$ cat config.mk
export PLATFORM = ihp-sg13g2
export DESIGN_NAME = sync_fifo_flex
export DESIGN_NICKNAME = d
export VERILOG_FILES = /design/src/rtl/sync_fifo_pkg.sv /design/src/rtl/sync_fifo_mem.sv /design/src/rtl/sync_fifo_flex.sv
export SDC_FILE = /design/constraint.sdc
export NUM_CORES = 1
export LEC_CHECK = 0
export ABC_CLOCK_PERIOD_IN_PS = 1100
export BUFFER_PORTS_ARGS = -buffer_cell sg13g2_buf_2
export CORE_MARGIN = 24
export CORE_UTILIZATION = 40
export CTS_CLUSTER_SIZE = 6
export DETAILED_ROUTE_END_ITERATION = 12
export PLACE_DENSITY_LB_ADDON = 0.05
export SYNTH_ARGS = -nofsm -noshare
export SYNTH_HDL_FRONTEND = slang
export SYNTH_SLANG_ARGS = --single-unit
$ cat constraint.sdc
create_clock -name clk -period 1.1 [get_ports clk]
set_input_delay 0.165 -clock clk [delete_from_list [all_inputs] [get_ports clk]]
set_output_delay 0.165 -clock clk [all_outputs]
set_load 0.02 [all_outputs]
$ cat src/rtl/sync_fifo_pkg.sv
// Shared constants and elaboration helpers for the sync_fifo_flex family.
package sync_fifo_pkg;

    localparam int DEF_WIDTH = 8;
    localparam int DEF_DEPTH = 16;

    function automatic int clog2(input int v);
        int r;
        r = 0;
        while ((1 << r) < v) r++;
        return r;
    endfunction

    // DEPTH must be a power of two >= 2; thresholds must fall inside the usable count range.
    function automatic bit fifo_params_ok(input int depth, input int afull_th, input int aempty_th);
        return (depth >= 2) && ((depth & (depth - 1)) == 0) &&
               (afull_th >= 1) && (afull_th <= depth) &&
               (aempty_th >= 0) && (aempty_th <= depth - 1);
    endfunction

endpackage

$ cat src/rtl/sync_fifo_mem.sv
// DEPTH x WIDTH storage: one write port, one read port. The read port is registered
// by default and combinational when SYNC_FIFO_FWFT_EN is defined.
module sync_fifo_mem #(
    parameter int WIDTH = 8,
    parameter int DEPTH = 16,
    parameter int AW    = 4
) (
    input  logic             clk,
    input  logic             rst,
    input  logic             we,
    input  logic [AW-1:0]    waddr,
    input  logic [WIDTH-1:0] wdata,
    input  logic             re,
    input  logic [AW-1:0]    raddr,
    output logic [WIDTH-1:0] rdata
);

    logic [WIDTH-1:0] mem [DEPTH];

    // Storage is never reset; only the pointers define what is live.
    always_ff @(posedge clk) begin
        if (we) mem[waddr] <= wdata;
    end

`ifdef SYNC_FIFO_FWFT_EN
    logic unused_rd_ctrl;
    assign unused_rd_ctrl = rst ^ re;
    assign rdata = mem[raddr];
`else
    always_ff @(posedge clk or posedge rst) begin
        if (rst)     rdata <= '0;
        else if (re) rdata <= mem[raddr];
    end
`endif

endmodule

$ cat src/rtl/sync_fifo_flex.sv
// Parametrised single-clock FIFO with count, almost flags, sticky error flags and flush.
// Define SYNC_FIFO_FWFT_EN for first-word-fall-through reads.
module sync_fifo_flex
    import sync_fifo_pkg::*;
#(
    parameter int WIDTH     = DEF_WIDTH,
    parameter int DEPTH     = DEF_DEPTH,
    parameter int AFULL_TH  = DEPTH - 2,
    parameter int AEMPTY_TH = 1
) (
    input  logic                   clk,
    input  logic                   rst,
    input  logic                   clr,
    input  logic                   winc,
    input  logic [WIDTH-1:0]       wdata,
    output logic                   wfull,
    output logic                   walmost_full,
    input  logic                   rinc,
    output logic [WIDTH-1:0]       rdata,
    output logic                   rvalid,
    output logic                   rempty,
    output logic                   ralmost_empty,
    output logic [clog2(DEPTH):0]  count,
    output logic                   overflow,
    output logic                   underflow
);

    localparam int AW = clog2(DEPTH);
    localparam logic [AW:0] FULL_C   = (AW+1)'(DEPTH);
    localparam logic [AW:0] AFULL_C  = (AW+1)'(AFULL_TH);
    localparam logic [AW:0] AEMPTY_C = (AW+1)'(AEMPTY_TH);

    if (!fifo_params_ok(DEPTH, AFULL_TH, AEMPTY_TH)) begin : g_bad_params
        $error("sync_fifo_flex: illegal DEPTH/AFULL_TH/AEMPTY_TH");
    end

    logic [AW:0] wptr, rptr;
    logic        wr_ok, rd_ok;

    // Flags decode registered state only, never the request inputs.
    assign wfull         = (count == FULL_C);
    assign rempty        = (count == '0);
    assign walmost_full  = (count >= AFULL_C);
    assign ralmost_empty = (count <= AEMPTY_C);

    assign wr_ok = winc && !wfull && !clr;
    assign rd_ok = rinc && !rempty && !clr;

    always_ff @(posedge clk or posedge rst) begin
        if (rst) begin
            wptr      <= '0;
            rptr      <= '0;
            count     <= '0;
            overflow  <= 1'b0;
            underflow <= 1'b0;
        end else if (clr) begin
            wptr      <= '0;
            rptr      <= '0;
            count     <= '0;
            overflow  <= 1'b0;
            underflow <= 1'b0;
        end else begin
            if (wr_ok) wptr <= wptr + 1'b1;
            if (rd_ok) rptr <= rptr + 1'b1;
            case ({wr_ok, rd_ok})
                2'b10:   count <= count + 1'b1;
                2'b01:   count <= count - 1'b1;
                default: count <= count;
            endcase
            if (winc && wfull)  overflow  <= 1'b1;
            if (rinc && rempty) underflow <= 1'b1;
        end
    end

`ifdef SYNC_FIFO_FWFT_EN
    assign rvalid = !rempty;
`else
    always_ff @(posedge clk or posedge rst) begin
        if (rst)      rvalid <= 1'b0;
        else if (clr) rvalid <= 1'b0;
        else          rvalid <= rd_ok;
    end
`endif

    sync_fifo_mem #(.WIDTH(WIDTH), .DEPTH(DEPTH), .AW(AW)) u_mem (
        .clk   (clk),
        .rst   (rst),
        .we    (wr_ok),
        .waddr (wptr[AW-1:0]),
        .wdata (wdata),
        .re    (rd_ok),
        .raddr (rptr[AW-1:0]),
        .rdata (rdata)
    );

endmodule

==> results of run 1 <==
-- sequential cells by signal (all words and copies together) (netlist names) --
signal / count
count: 5
overflow: 1
rptr: 4
rvalid: 1
u_mem.mem: 128
u_mem.rdata: 8
underflow: 1
wptr: 4
-- cell usage in the layout (no fill, tap or decap), types with 8 or more instances in the layout --
| cell type | Yosys | final |
|---|---|---|
| sg13g2_mux2_1 | 134 | 134 |
| sg13g2_nor2_1 | 16 | 15 |
| sg13g2_buf_8 | 15 | 71 |
| sg13g2_dfrbpq_1 | 152 | 147 |
| sg13g2_buf_16 | 1 | 23 |
| sg13g2_inv_1 | 8 | 16 |
| sg13g2_o21ai_1 | 8 | 8 |
| sg13g2_nor2_2 | 7 | 8 |
| sg13g2_tiehi | 1 | 128 |
| sg13g2_mux4_1 | 40 | 40 |
| sg13g2_buf_2 | 2 | 35 |
| sg13g2_buf_1 | 19 | 55 |
-- worst max-delay path, cell delays in order, from the launching register on --
cell and delay, ns:
sg13g2_dfrbpq_2 0.19, sg13g2_buf_8 0.07, sg13g2_nor4_2 0.16, sg13g2_buf_2 0.12, sg13g2_buf_1 0.11, sg13g2_buf_8 0.10
-- where the power goes --
part / internal (mW) / total, mW / switching, mW
Combinational: 0.853 / 1.42 / 0.566
Clock: 4.33 / 6.23 / 1.90
Sequential: 8.19 / 8.36 / 0.170
Total: 13.4 / 16.0 / 2.64
-- per-stage QoR --
step	setup WS, ns	total power, mW	utilization, %
after CTS	-0.196	16.1	52.1
after global routing	-0.267	16.5	52.7
after floorplan	-0.0994	9.32	-
final	-0.184	16.0	52.7
after detailed placement	-0.186	9.76	45.4
after global placement	-0.189	9.73	45.4
-- path summary, 6_finish.rpt --
| path | startpoint | end | slack [ns] | cells past startpoint |
|---|---|---|---|---|
| worst max-delay path | count[3]$_DFFE_PP0P_ | ralmost_empty | -0.18 | 5 |
| worst min-delay path | clr | wptr[2]$_DFFE_PP0P_ | 0.02 | 3 |
| worst max register to register | count[1]$_DFFE_PP0P_ | u_mem.mem[0][7]$_DFFE_PP_ | -0.12 | 8 |
| worst min register to register | overflow$_DFFE_PP0P_ | overflow$_DFFE_PP0P_ | 0.28 | 2 |
| max in group asynchronous | rst | u_mem.rdata[7]$_DFFE_PP0P_ | 0.66 | 3 |
| min in group asynchronous | rst | underflow$_DFFE_PP0P_ | 0.09 | 2 |
-- kinds of logic after synthesis --
family / after synthesis / share of synthesized area, %
AO/OA/AOI/OAI: 18 / 1.33
XOR/XNOR: 7 / 0.768
buffers and inverters: 60 / 6.17
flip-flops: 152 / 56.3
multiplexers: 176 / 30.2
other: 1 / 0.0549
AND/OR/NAND/NOR: 73 / 5.17
-- per-layer routing --
layer   wire [um]  global-route usage (%)
Metal4         90                       0
Metal3      10600                    10.3
Metal2      12400                    14.5
Metal5          3                       0
-- cell type report --
cell class | instances | area (um2) | area share [%]
tie cells | 128 | 929 | 5.47
multi-input cells | 274 | 5000 | 29.4
clock buffers | 49 | 1500 | 8.86
repair buffers | 140 | 2010 | 11.8
flip-flops and latches | 152 | 7460 | 43.9
inverters | 8 | 43.5 | 0.256
clock inverters | 8 | 43.5 | 0.256
-- what timing repair did --
action	in CTS	in global routing
gates resized for setup	34	17
endpoints found under the hold margin	1	1
pin swaps	12	22
setup endpoints to repair	143	149
hold buffers	1	1
setup buffers	21	14
==> impl_metrics.xml, run 1 <==
<?xml version="1.0" encoding="UTF-8"?>
<metrics>
  <group name="power">
    <metric name="cellLeakagePower" unit="nW">1100</metric>
    <metric name="power-per-cell-area" unit="nW/um2">943</metric>
    <metric name="power.ir.vdd_worst" unit="V">0.00676</metric>
  </group>
  <group name="clocking">
    <metric name="cts_num_sinks" unit="">152</metric>
    <metric name="cts-root-buf" unit="">sg13g2_buf_8</metric>
    <metric name="cts_buffers" unit="">49</metric>
    <metric name="cts_tree" unit="">built</metric>
    <metric name="worst_skew_pair.late_latency" unit="ns">0.37</metric>
    <metric name="clkSlewWorstSetupHoldPaths" unit="ns">0.03</metric>
    <metric name="clock_path_buffers" unit="">3</metric>
    <metric name="cts_h_tree_lvls" unit="">5</metric>
  </group>
  <group name="drt">
    <metric name="drt_iter0_drc" unit="">151</metric>
    <metric name="routed_wirelength" unit="um">23100</metric>
    <metric name="drt_pre_antenna_iters" unit="">4</metric>
    <metric name="ant_nets" unit="">0</metric>
    <metric name="routed_via_density" unit="">5.72</metric>
    <metric name="post-route-drc-count" unit="">0</metric>
    <metric name="routed_wire_length_per_instance" unit="um">30.5</metric>
    <metric name="dr_total_vias" unit="">4338</metric>
  </group>
  <group name="die">
    <metric name="die_width" unit="um">230</metric>
    <metric name="tap_cells" unit="">0</metric>
    <metric name="floorplan.initialDensity" unit="%">41.0</metric>
    <metric name="design.die.area" unit="um2">52800</metric>
    <metric name="design.portCount" unit="">33</metric>
    <metric name="core_area" unit="um2">32200</metric>
    <metric name="rows" unit="">47</metric>
    <metric name="die_h" unit="um">230</metric>
  </group>
  <group name="logic_synthesis">
    <metric name="sequential_fraction_of_the_synthesis_area" unit="%">56.3</metric>
    <metric name="yosysUniqueCellTypes" unit="">37</metric>
    <metric name="synthDominantCellAreaShare" unit="%">56.3</metric>
    <metric name="yosys-top-cells-count" unit="">152 x sg13g2_dfrbpq_1, 134 x sg13g2_mux2_1, 40 x sg13g2_mux4_1</metric>
    <metric name="synthesis.yosys.warnings" unit="">1</metric>
    <metric name="yosysMostFrequentCell" unit="">sg13g2_dfrbpq_1</metric>
    <metric name="synth_area_leaders" unit="">sg13g2_dfrbpq_1 56%, sg13g2_mux2_1 18%, sg13g2_mux4_1 12%</metric>
    <metric name="dominantRegCellSynth" unit="">sg13g2_dfrbpq_1</metric>
    <metric name="synth_largest_area_cell" unit="">sg13g2_dfrbpq_1</metric>
    <metric name="netlist_instances" unit="">487</metric>
    <metric name="netlist_area" unit="um2">13200</metric>
    <metric name="ys_seq_elements" unit="">152</metric>
    <metric name="avgSynthCellArea" unit="um2">27.2</metric>
  </group>
  <group name="grt">
    <metric name="maximum_number_of_pins_on_one_net_before_global_route_repair" unit="">17</metric>
    <metric name="track_usage" unit="%">6.10</metric>
    <metric name="vias_in_the_first_global_route" unit="">4960</metric>
    <metric name="grt-ovfl-total" unit="">0</metric>
    <metric name="global_route_wire_length_before_repair" unit="um">35700</metric>
    <metric name="antenna_found_initial" unit="">0</metric>
  </group>
  <group name="sta">
    <metric name="timing.clock.skew" unit="ns">0.00634</metric>
    <metric name="worst_slew_margin_rel" unit="%">88.9</metric>
    <metric name="finalWorstPathRequiredPeriod" unit="ns">1.28</metric>
    <metric name="worst_pin_slew" unit="ns">0.279</metric>
    <metric name="max_clock_freq" unit="GHz">0.779</metric>
    <metric name="setup_viol" unit="">134</metric>
    <metric name="setup-tns-final" unit="ns">-7.83</metric>
    <metric name="layout_setup_ws" unit="ns">-0.184</metric>
    <metric name="drv_fanout" unit="">1</metric>
    <metric name="rsz_0062_raised_after_global_routing" unit="">true</metric>
    <metric name="timing_hold_violations_final" unit="">0</metric>
    <metric name="finalCritPeriodShare" unit="%">117</metric>
    <metric name="final_max_slew_viol_count" unit="">0</metric>
    <metric name="hold_slack" unit="ns">0.0162</metric>
  </group>
  <group name="placed_design">
    <metric name="detailed_place_hpwl" unit="um">16800</metric>
    <metric name="dp.cells" unit="">672</metric>
    <metric name="postPlaceCellArea" unit="um2">14600</metric>
    <metric name="placer_congestion" unit="">0.453</metric>
    <metric name="io_buffer_count" unit="">32</metric>
  </group>
  <group name="finish">
    <metric name="fraction_of_layout_instances_using_a_drive_strength_above_1" unit="%">21.7</metric>
    <metric name="syn2layout_area_growth" unit="%">28.4</metric>
    <metric name="antenna_cells_inserted" unit="">0</metric>
    <metric name="fillers" unit="">1662</metric>
    <metric name="finalNetCount" unit="">766</metric>
    <metric name="final_area" unit="um2">17000</metric>
    <metric name="final_cell_count_no_fill" unit="">759</metric>
  </group>
  <group name="critical_path">
    <metric name="path_max_fanout" unit="">3</metric>
    <metric name="timing.setup.critical_path_class" unit="">flip-flop to output port</metric>
    <metric name="end_kind" unit="">output port</metric>
    <metric name="type_of_element_launching_the_critical_path" unit="">flip-flop</metric>
    <metric name="worst_ep_required_time" unit="ns">0.94</metric>
    <metric name="worst-endpoint-arrival" unit="ns">1.12</metric>
  </group>
  <group name="flow_run">
    <metric name="drv.max_cap_violation_count" unit="">0</metric>
  </group>
  <group name="min_path">
    <metric name="worst_hold_path_type" unit="">primary input to flip-flop</metric>
  </group>
  <group name="outcome">
    <metric name="run_status" unit="">finished with violations</metric>
    <metric name="failed_checks" unit="">max-fanout violations, negative setup slack</metric>
  </group>
</metrics>
Power figures use the tool's default switching activity.
==> inputs of run 2 (changes only) <==
CAP_MARGIN = 20   (was unset)
PLACE_DENSITY = 0.64   (was unset)
PLACE_DENSITY_LB_ADDON = unset   (was 0.05)
==> run 2 against run 1 <==
Net effect:
- final cell count rose by 0.66%
- setup slack got worse by 0.011 ns
- the run still ends with max-fanout violations, negative setup slack unresolved
- clock power barely moved
- global-route usage rose by 0.054 points
- die area did not move
- critical path type unchanged
- via count rose by 2.3%
- total power rose by 0.43%
- highest routed layer is now Metal4
==> impl_metrics.xml, run 2 (synthesis gave the netlist of run 1 again) <==
<?xml version="1.0" encoding="UTF-8"?>
<metrics>
  <group name="outcome">
    <metric name="run_status" unit="">finished with violations</metric>
    <metric name="failed_checks" unit="">max-fanout violations, negative setup slack</metric>
  </group>
  <group name="critical_path">
    <metric name="path_max_fanout" unit="">5</metric>
    <metric name="worst-endpoint-arrival" unit="ns">1.13</metric>
    <metric name="worst_ep_required_time" unit="ns">0.94</metric>
    <metric name="reg2reg_from" unit="">count[1]$_DFFE_PP0P_</metric>
    <metric name="startpoint" unit="">count[2]$_DFFE_PP0P_</metric>
    <metric name="end_kind" unit="">output port</metric>
    <metric name="timing.setup.critical_path_class" unit="">flip-flop to output port</metric>
    <metric name="type_of_element_launching_the_critical_path" unit="">flip-flop</metric>
  </group>
  <group name="die">
    <metric name="die_width" unit="um">230</metric>
    <metric name="floorplan.initialDensity" unit="%">41.0</metric>
    <metric name="die_h" unit="um">230</metric>
    <metric name="rows" unit="">47</metric>
    <metric name="design.portCount" unit="">33</metric>
    <metric name="tap_cells" unit="">0</metric>
    <metric name="design.die.area" unit="um2">52800</metric>
    <metric name="core_area" unit="um2">32200</metric>
  </group>
  <group name="power">
    <metric name="power-per-cell-area" unit="nW/um2">941</metric>
    <metric name="power.ir.vdd_worst" unit="V">0.0150</metric>
    <metric name="total_power" unit="mW">16.1</metric>
    <metric name="cellLeakagePower" unit="nW">1100</metric>
  </group>
  <group name="drt">
    <metric name="top_layer_used" unit="">Metal4</metric>
    <metric name="drt_iter0_drc" unit="">197</metric>
    <metric name="routed_wire_length_per_instance" unit="um">30.9</metric>
    <metric name="routed_wirelength" unit="um">23600</metric>
    <metric name="drt_pre_antenna_iters" unit="">4</metric>
    <metric name="detailroute.wirelength.metal4" unit="um">292</metric>
    <metric name="post-route-drc-count" unit="">0</metric>
    <metric name="dr_total_vias" unit="">4436</metric>
    <metric name="wl_metal2" unit="um">13000</metric>
    <metric name="wl_metal3" unit="um">10400</metric>
    <metric name="ant_nets" unit="">0</metric>
    <metric name="routed_via_density" unit="">5.81</metric>
  </group>
  <group name="placed_design">
    <metric name="dp.cells" unit="">673</metric>
    <metric name="placer_congestion" unit="">0.442</metric>
    <metric name="io_buffer_count" unit="">32</metric>
    <metric name="postPlaceCellArea" unit="um2">14700</metric>
    <metric name="detailed_place_hpwl" unit="um">16600</metric>
    <metric name="dp_slack" unit="ns">-0.0902</metric>
  </group>
  <group name="finish">
    <metric name="final_cell_count_no_fill" unit="">764</metric>
    <metric name="top_register" unit="">u_mem.mem</metric>
    <metric name="finalNetCount" unit="">770</metric>
    <metric name="mostFrequentLayoutCells" unit="">146 x sg13g2_dfrbpq_1, 134 x sg13g2_mux2_1, 128 x sg13g2_tiehi</metric>
    <metric name="biggestRegsByFlops" unit="">u_mem.mem (128), u_mem.rdata (8), count (5)</metric>
    <metric name="syn2layout_area_growth" unit="%">29.1</metric>
    <metric name="largest_register_ff_count" unit="">128</metric>
    <metric name="finalCoreUtilization" unit="%">53.0</metric>
    <metric name="antenna_cells_inserted" unit="">0</metric>
    <metric name="final_area" unit="um2">17100</metric>
    <metric name="layout.cells.most_common" unit="">sg13g2_dfrbpq_1</metric>
    <metric name="fraction_of_layout_instances_using_a_drive_strength_above_1" unit="%">23.4</metric>
  </group>
  <group name="clocking">
    <metric name="cts_buffers" unit="">49</metric>
    <metric name="cts_h_tree_lvls" unit="">5</metric>
    <metric name="clock_path_buffers" unit="">3</metric>
    <metric name="clkSlewWorstSetupHoldPaths" unit="ns">0.03</metric>
    <metric name="cts_tree" unit="">built</metric>
    <metric name="cts_num_sinks" unit="">152</metric>
    <metric name="worst_skew_pair.late_latency" unit="ns">0.37</metric>
    <metric name="cts-root-buf" unit="">sg13g2_buf_8</metric>
  </group>
  <group name="sta">
    <metric name="setup-tns-final" unit="ns">-13.84</metric>
    <metric name="finalCritPeriodShare" unit="%">118</metric>
    <metric name="final_max_slew_viol_count" unit="">0</metric>
    <metric name="timing_hold_violations_final" unit="">0</metric>
    <metric name="worst_pin_slew" unit="ns">0.280</metric>
    <metric name="setup_viol" unit="">140</metric>
    <metric name="layout_setup_ws" unit="ns">-0.195</metric>
    <metric name="hold_slack" unit="ns">0.0183</metric>
    <metric name="timing.clock.skew" unit="ns">0.00471</metric>
    <metric name="max_clock_freq" unit="GHz">0.772</metric>
    <metric name="drv_fanout" unit="">1</metric>
    <metric name="finalWorstPathRequiredPeriod" unit="ns">1.30</metric>
    <metric name="worst_slew_margin_rel" unit="%">88.8</metric>
    <metric name="rsz_0062_raised_after_global_routing" unit="">true</metric>
  </group>
  <group name="grt">
    <metric name="track_usage" unit="%">6.15</metric>
    <metric name="maximum_number_of_pins_on_one_net_before_global_route_repair" unit="">17</metric>
    <metric name="vias_in_the_first_global_route" unit="">5019</metric>
    <metric name="antenna_found_initial" unit="">0</metric>
    <metric name="global_route_wire_length_before_repair" unit="um">36100</metric>
    <metric name="grt-ovfl-total" unit="">0</metric>
  </group>
  <group name="flow_run">
    <metric name="drv.max_cap_violation_count" unit="">0</metric>
  </group>
  <group name="min_path">
    <metric name="worst_hold_path_type" unit="">primary input to flip-flop</metric>
    <metric name="hold_path_startpoint" unit="">wdata[0]</metric>
  </group>
</metrics>
==> run 2: cell types whose count changed in the layout (fill, tap and decap cells not counted), moves of 2 or more <==
cell / before / now
sg13g2_dlygate4sd3_1: 2 / 4
sg13g2_buf_4: 3 / 5
sg13g2_buf_16: 23 / 25
sg13g2_buf_2: 35 / 44
sg13g2_buf_8: 71 / 66
sg13g2_and2_2: 0 / 2
sg13g2_and2_1: 5 / 3
sg13g2_buf_1: 55 / 50
==> run 2: final cells by class <==
cell class                      count  area (um2)
Clock buffer                       50        1510
Clock inverter                      8        43.5
Fill cell                        1638       15200
Inverter                            8        43.5
Multi-Input combinational cell    274        5010
Sequential cell                   152        7460
Tie cell                          128         929
Timing Repair Buffer              144        2080
==> run 2: power by group <==
part,switching (mW),internal [mW],total [mW]
Clock,1.92,4.34,6.26
Sequential,0.190,8.19,8.38
Combinational,0.571,0.866,1.44
Total,2.68,13.4,16.1
==> run 2: critical path, cell delays in order, from the launching register on <==
cell and delay, ns:
sg13g2_dfrbpq_2 0.19, sg13g2_buf_8 0.08, sg13g2_nor4_2 0.18, sg13g2_buf_2 0.13, sg13g2_and2_1 0.10, sg13g2_buf_8 0.08
==> run 2: per-layer routing <==
layer	GRT usage (%)	up-vias
Metal1	-	2342
Metal2	15.2	2034
Metal3	9.89	60
Metal4	0.109	0
Metal5	0	-
==> run 2: path summary, 6_finish.rpt <==
check,to,slack [ns],cells after the start
setup reg to reg,u_mem.mem[5][2]$_DFFE_PP_,-0.14,7
min in group asynchronous,rptr[3]$_DFFE_PP0P_,0.16,3
max in group asynchronous,u_mem.rdata[6]$_DFFE_PP0P_,0.72,4
hold reg to reg,overflow$_DFFE_PP0P_,0.28,2
setup / recovery,rempty,-0.20,5
hold / removal,u_mem.mem[6][0]$_DFFE_PP_,0.02,2
==> run 2: repair_timing <==
item | 4_1_cts | 5_1_grt
setup buffers | 22 | 14
hold endpoints to repair | 4 | 1
hold buffers | 3 | 1
pin swaps | 12 | 20
endpoints found under the setup margin | 142 | 151
gates resized for setup | 31 | 24
gates cloned | 0 | 0
==> inputs of run 3 (changes only) <==
ABC_CLOCK_PERIOD_IN_PS = 1300   (was 1100)
PLACE_DENSITY = 0.62   (was 0.64)
clock period = 1.3 ns   (was 1.1 ns; I/O delays follow)
==> run 3 against run 2 <==
Net effect:
- the flow still finishes with violations (max-fanout violations, negative setup slack)
- combinational power fell by 23%
- clock power fell by 16%
- wire length fell by 6.0%
- sequential power fell by 16%
- critical path depth did not move
- non-clock buffer count fell by 33
- die area did not move
- cell area fell by 4.9%
- total power fell by 16%
- first-iteration DRC count fell by 30%
- clock skew rose by 0.0030 ns
- sequential cell count did not move
==> impl_metrics.xml, run 3 (synthesis gave the netlist of run 1 again) <==
<?xml version="1.0" encoding="UTF-8"?>
<metrics>
  <group name="critical_path">
    <metric name="worst_ep_required_time" unit="ns">1.11</metric>
    <metric name="r2r_slack" unit="ns">0.07</metric>
    <metric name="r2r.worst_path.cells" unit="">8</metric>
    <metric name="path_max_fanout" unit="">4</metric>
    <metric name="worst-endpoint-arrival" unit="ns">1.11</metric>
    <metric name="r2r-end" unit="">u_mem.mem[0][3]$_DFFE_PP_</metric>
    <metric name="reg2reg_from" unit="">count[3]$_DFFE_PP0P_</metric>
    <metric name="timing.setup.critical_path_class" unit="">flip-flop to output port</metric>
    <metric name="end_kind" unit="">output port</metric>
    <metric name="type_of_element_launching_the_critical_path" unit="">flip-flop</metric>
  </group>
  <group name="finish">
    <metric name="finalNetCount" unit="">737</metric>
    <metric name="antenna_cells_inserted" unit="">0</metric>
    <metric name="syn2layout_area_growth" unit="%">22.8</metric>
    <metric name="layout.cells.most_common" unit="">sg13g2_dfrbpq_1</metric>
    <metric name="top_register" unit="">u_mem.mem</metric>
    <metric name="largest_register_ff_count" unit="">128</metric>
    <metric name="final-seq-area" unit="um2">7450</metric>
    <metric name="biggestRegsByFlops" unit="">u_mem.mem (128), u_mem.rdata (8), count (5)</metric>
    <metric name="final_cell_count_no_fill" unit="">730</metric>
    <metric name="fillers" unit="">1716</metric>
    <metric name="fraction_of_layout_instances_using_a_drive_strength_above_1" unit="%">19.7</metric>
    <metric name="mostFrequentLayoutCells" unit="">150 x sg13g2_dfrbpq_1, 134 x sg13g2_mux2_1, 128 x sg13g2_tiehi</metric>
    <metric name="multi_input_comb_area" unit="um2">4980</metric>
  </group>
  <group name="power">
    <metric name="cellLeakagePower" unit="nW">1120</metric>
    <metric name="pwr-share-clk" unit="%">39.2</metric>
    <metric name="power-per-cell-area" unit="nW/um2">829</metric>
    <metric name="power_frac_seq" unit="%">52.6</metric>
    <metric name="power.ir.vdd_worst" unit="V">0.0106</metric>
    <metric name="netSwitchingPower" unit="mW">2.23</metric>
    <metric name="switching_part_of_the_total_power" unit="%">16.5</metric>
    <metric name="p_comb_share" unit="%">8.3</metric>
    <metric name="internal_power" unit="mW">11.2</metric>
  </group>
  <group name="die">
    <metric name="die_h" unit="um">230</metric>
    <metric name="design.portCount" unit="">33</metric>
    <metric name="design.die.area" unit="um2">52800</metric>
    <metric name="floorplan.initialDensity" unit="%">41.0</metric>
    <metric name="die_width" unit="um">230</metric>
    <metric name="tap_cells" unit="">0</metric>
    <metric name="core_area" unit="um2">32200</metric>
    <metric name="rows" unit="">47</metric>
  </group>
  <group name="clocking">
    <metric name="worst_skew_pair.late_latency" unit="ns">0.37</metric>
    <metric name="cts_num_sinks" unit="">152</metric>
    <metric name="cts-root-buf" unit="">sg13g2_buf_8</metric>
    <metric name="clkSlewWorstSetupHoldPaths" unit="ns">0.03</metric>
    <metric name="cts_buffers" unit="">49</metric>
    <metric name="clock_path_buffers" unit="">3</metric>
    <metric name="cts_h_tree_lvls" unit="">5</metric>
    <metric name="cts_tree" unit="">built</metric>
  </group>
  <group name="grt">
    <metric name="track_usage" unit="%">5.88</metric>
    <metric name="grt-ovfl-total" unit="">0</metric>
    <metric name="maximum_number_of_pins_on_one_net_before_global_route_repair" unit="">17</metric>
    <metric name="vias_in_the_first_global_route" unit="">4733</metric>
    <metric name="global_route_wire_length_before_repair" unit="um">34400</metric>
    <metric name="antenna_found_initial" unit="">0</metric>
  </group>
  <group name="flow_run">
    <metric name="drv.max_cap_violation_count" unit="">0</metric>
  </group>
  <group name="placed_design">
    <metric name="detailed_place_hpwl" unit="um">16100</metric>
    <metric name="dp.cells" unit="">652</metric>
    <metric name="io_buffer_count" unit="">32</metric>
    <metric name="placer_congestion" unit="">0.444</metric>
  </group>
  <group name="sta">
    <metric name="worst_pin_slew" unit="ns">0.308</metric>
    <metric name="layout_setup_ws" unit="ns">-0.00859</metric>
    <metric name="final_max_slew_viol_count" unit="">0</metric>
    <metric name="finalCritPeriodShare" unit="%">101</metric>
    <metric name="rsz_0062_raised_after_global_routing" unit="">true</metric>
    <metric name="timing_hold_violations_final" unit="">0</metric>
    <metric name="setup-tns-final" unit="ns">-0.00859</metric>
    <metric name="worst_slew_margin_rel" unit="%">87.7</metric>
    <metric name="setup_viol" unit="">1</metric>
    <metric name="finalWorstPathRequiredPeriod" unit="ns">1.31</metric>
    <metric name="timing.clock.skew" unit="ns">0.00769</metric>
    <metric name="max_clock_freq" unit="GHz">0.764</metric>
    <metric name="drv_fanout" unit="">1</metric>
  </group>
  <group name="drt">
    <metric name="routed_via_density" unit="">5.76</metric>
    <metric name="drt_pre_antenna_iters" unit="">4</metric>
    <metric name="routed_wirelength" unit="um">22200</metric>
    <metric name="post-route-drc-count" unit="">0</metric>
    <metric name="drt_iter0_drc" unit="">138</metric>
    <metric name="routed_wire_length_per_instance" unit="um">30.4</metric>
    <metric name="ant_nets" unit="">0</metric>
    <metric name="dr_total_vias" unit="">4202</metric>
  </group>
  <group name="min_path">
    <metric name="worst_hold_path.num_cells" unit="">2</metric>
    <metric name="hold_path_startpoint" unit="">wdata[6]</metric>
    <metric name="worst_hold_path_type" unit="">primary input to flip-flop</metric>
    <metric name="min_delay_worst_endpoint" unit="">u_mem.mem[7][6]$_DFFE_PP_</metric>
  </group>
  <group name="outcome">
    <metric name="run_status" unit="">finished with violations</metric>
    <metric name="failed_checks" unit="">max-fanout violations, negative setup slack</metric>
  </group>
</metrics>
[run 3: cell count changes in the layout (fill, tap and decap cells not counted), sizes merged]
cell / previous run / this run
buf: 190 / 159
dlygate4sd3: 4 / 1
[run 3: power groups by stage]
stage,clock network (mW),logic (mW),registers [mW]
after CTS,5.33,1.11,7.08
after global placement,0,1.08,7.12
after floorplan,0,0.728,7.15
after detailed placement,0,1.09,7.13
after global routing,5.56,1.21,7.11
final,5.27,1.11,7.07
[run 3: final cells by class]
cell class	count	share of cell area, %
flip-flops and latches	152	45.9
multi-input cells	274	30.6
clock buffers	49	9.26
repair buffers	111	7.98
tie cells	128	5.72
clock inverters	8	0.268
inverters	8	0.268
[run 3: how the worst max path moves through the flow]
stage | start | to | slack, ns | cells past startpoint
6_report | count[4]$_DFFE_PP0P_ | rempty | -0.009 | 5
5_1_grt | count[1]$_DFFE_PP0P_ | rempty | -0.12 | 5
4_1_cts | count[3]$_DFFE_PP0P_ | rempty | -0.06 | 5
3_5_place_dp | count[1]$_DFFE_PP0P_ | u_mem.mem[0][7]$_DFFE_PP_ | -0.12 | 6
3_3_place_gp | count[1]$_DFFE_PP0P_ | u_mem.mem[0][7]$_DFFE_PP_ | -0.06 | 6
2_1_floorplan | count[2]$_DFFE_PP0P_ | u_mem.mem[12][1]$_DFFE_PP_ | 0.03 | 8
[run 3: what timing repair did]
item	CTS	global route
setup buffers	8	13
gates resized for setup	11	15
endpoints found under the setup margin	28	83
cloned	0	0
hold buffers	1	0
endpoints found under the hold margin	2	0
pin swaps	2	11
[run 3: routing by layer]
metal | wire (um) | GRT usage, % | vias to the layer above
Metal2 | 12000 | 14.2 | 1908
Metal4 | 177 | 0 | 0
Metal1 | - | - | 2270
Metal3 | 10100 | 9.79 | 24
Metal5 | 0 | 0 | -
[run 3: per-stage QoR]
stage                     utilization [%]  total power [mW]  area [um2]  setup slack [ns]  hold WS (ns)
after floorplan                         -              7.88       14100            0.0332         0.298
after global placement               44.2              8.20       14300           -0.0619         0.273
after detailed placement             44.2              8.22       14300            -0.121         0.279
after CTS                            49.4              13.5       15900           -0.0617        0.0236
after global routing                 50.4              13.9       16200            -0.118        0.0128
final                                50.4              13.5       16200          -0.00859        0.0397
[run 3: worst max-delay path, cell delays in order, from the launching register on]
cell	delay, ns
sg13g2_dfrbpq_2	0.19
sg13g2_buf_8	0.07
sg13g2_nor4_2	0.16
sg13g2_buf_2	0.13
sg13g2_and2_1	0.11
sg13g2_buf_8	0.08
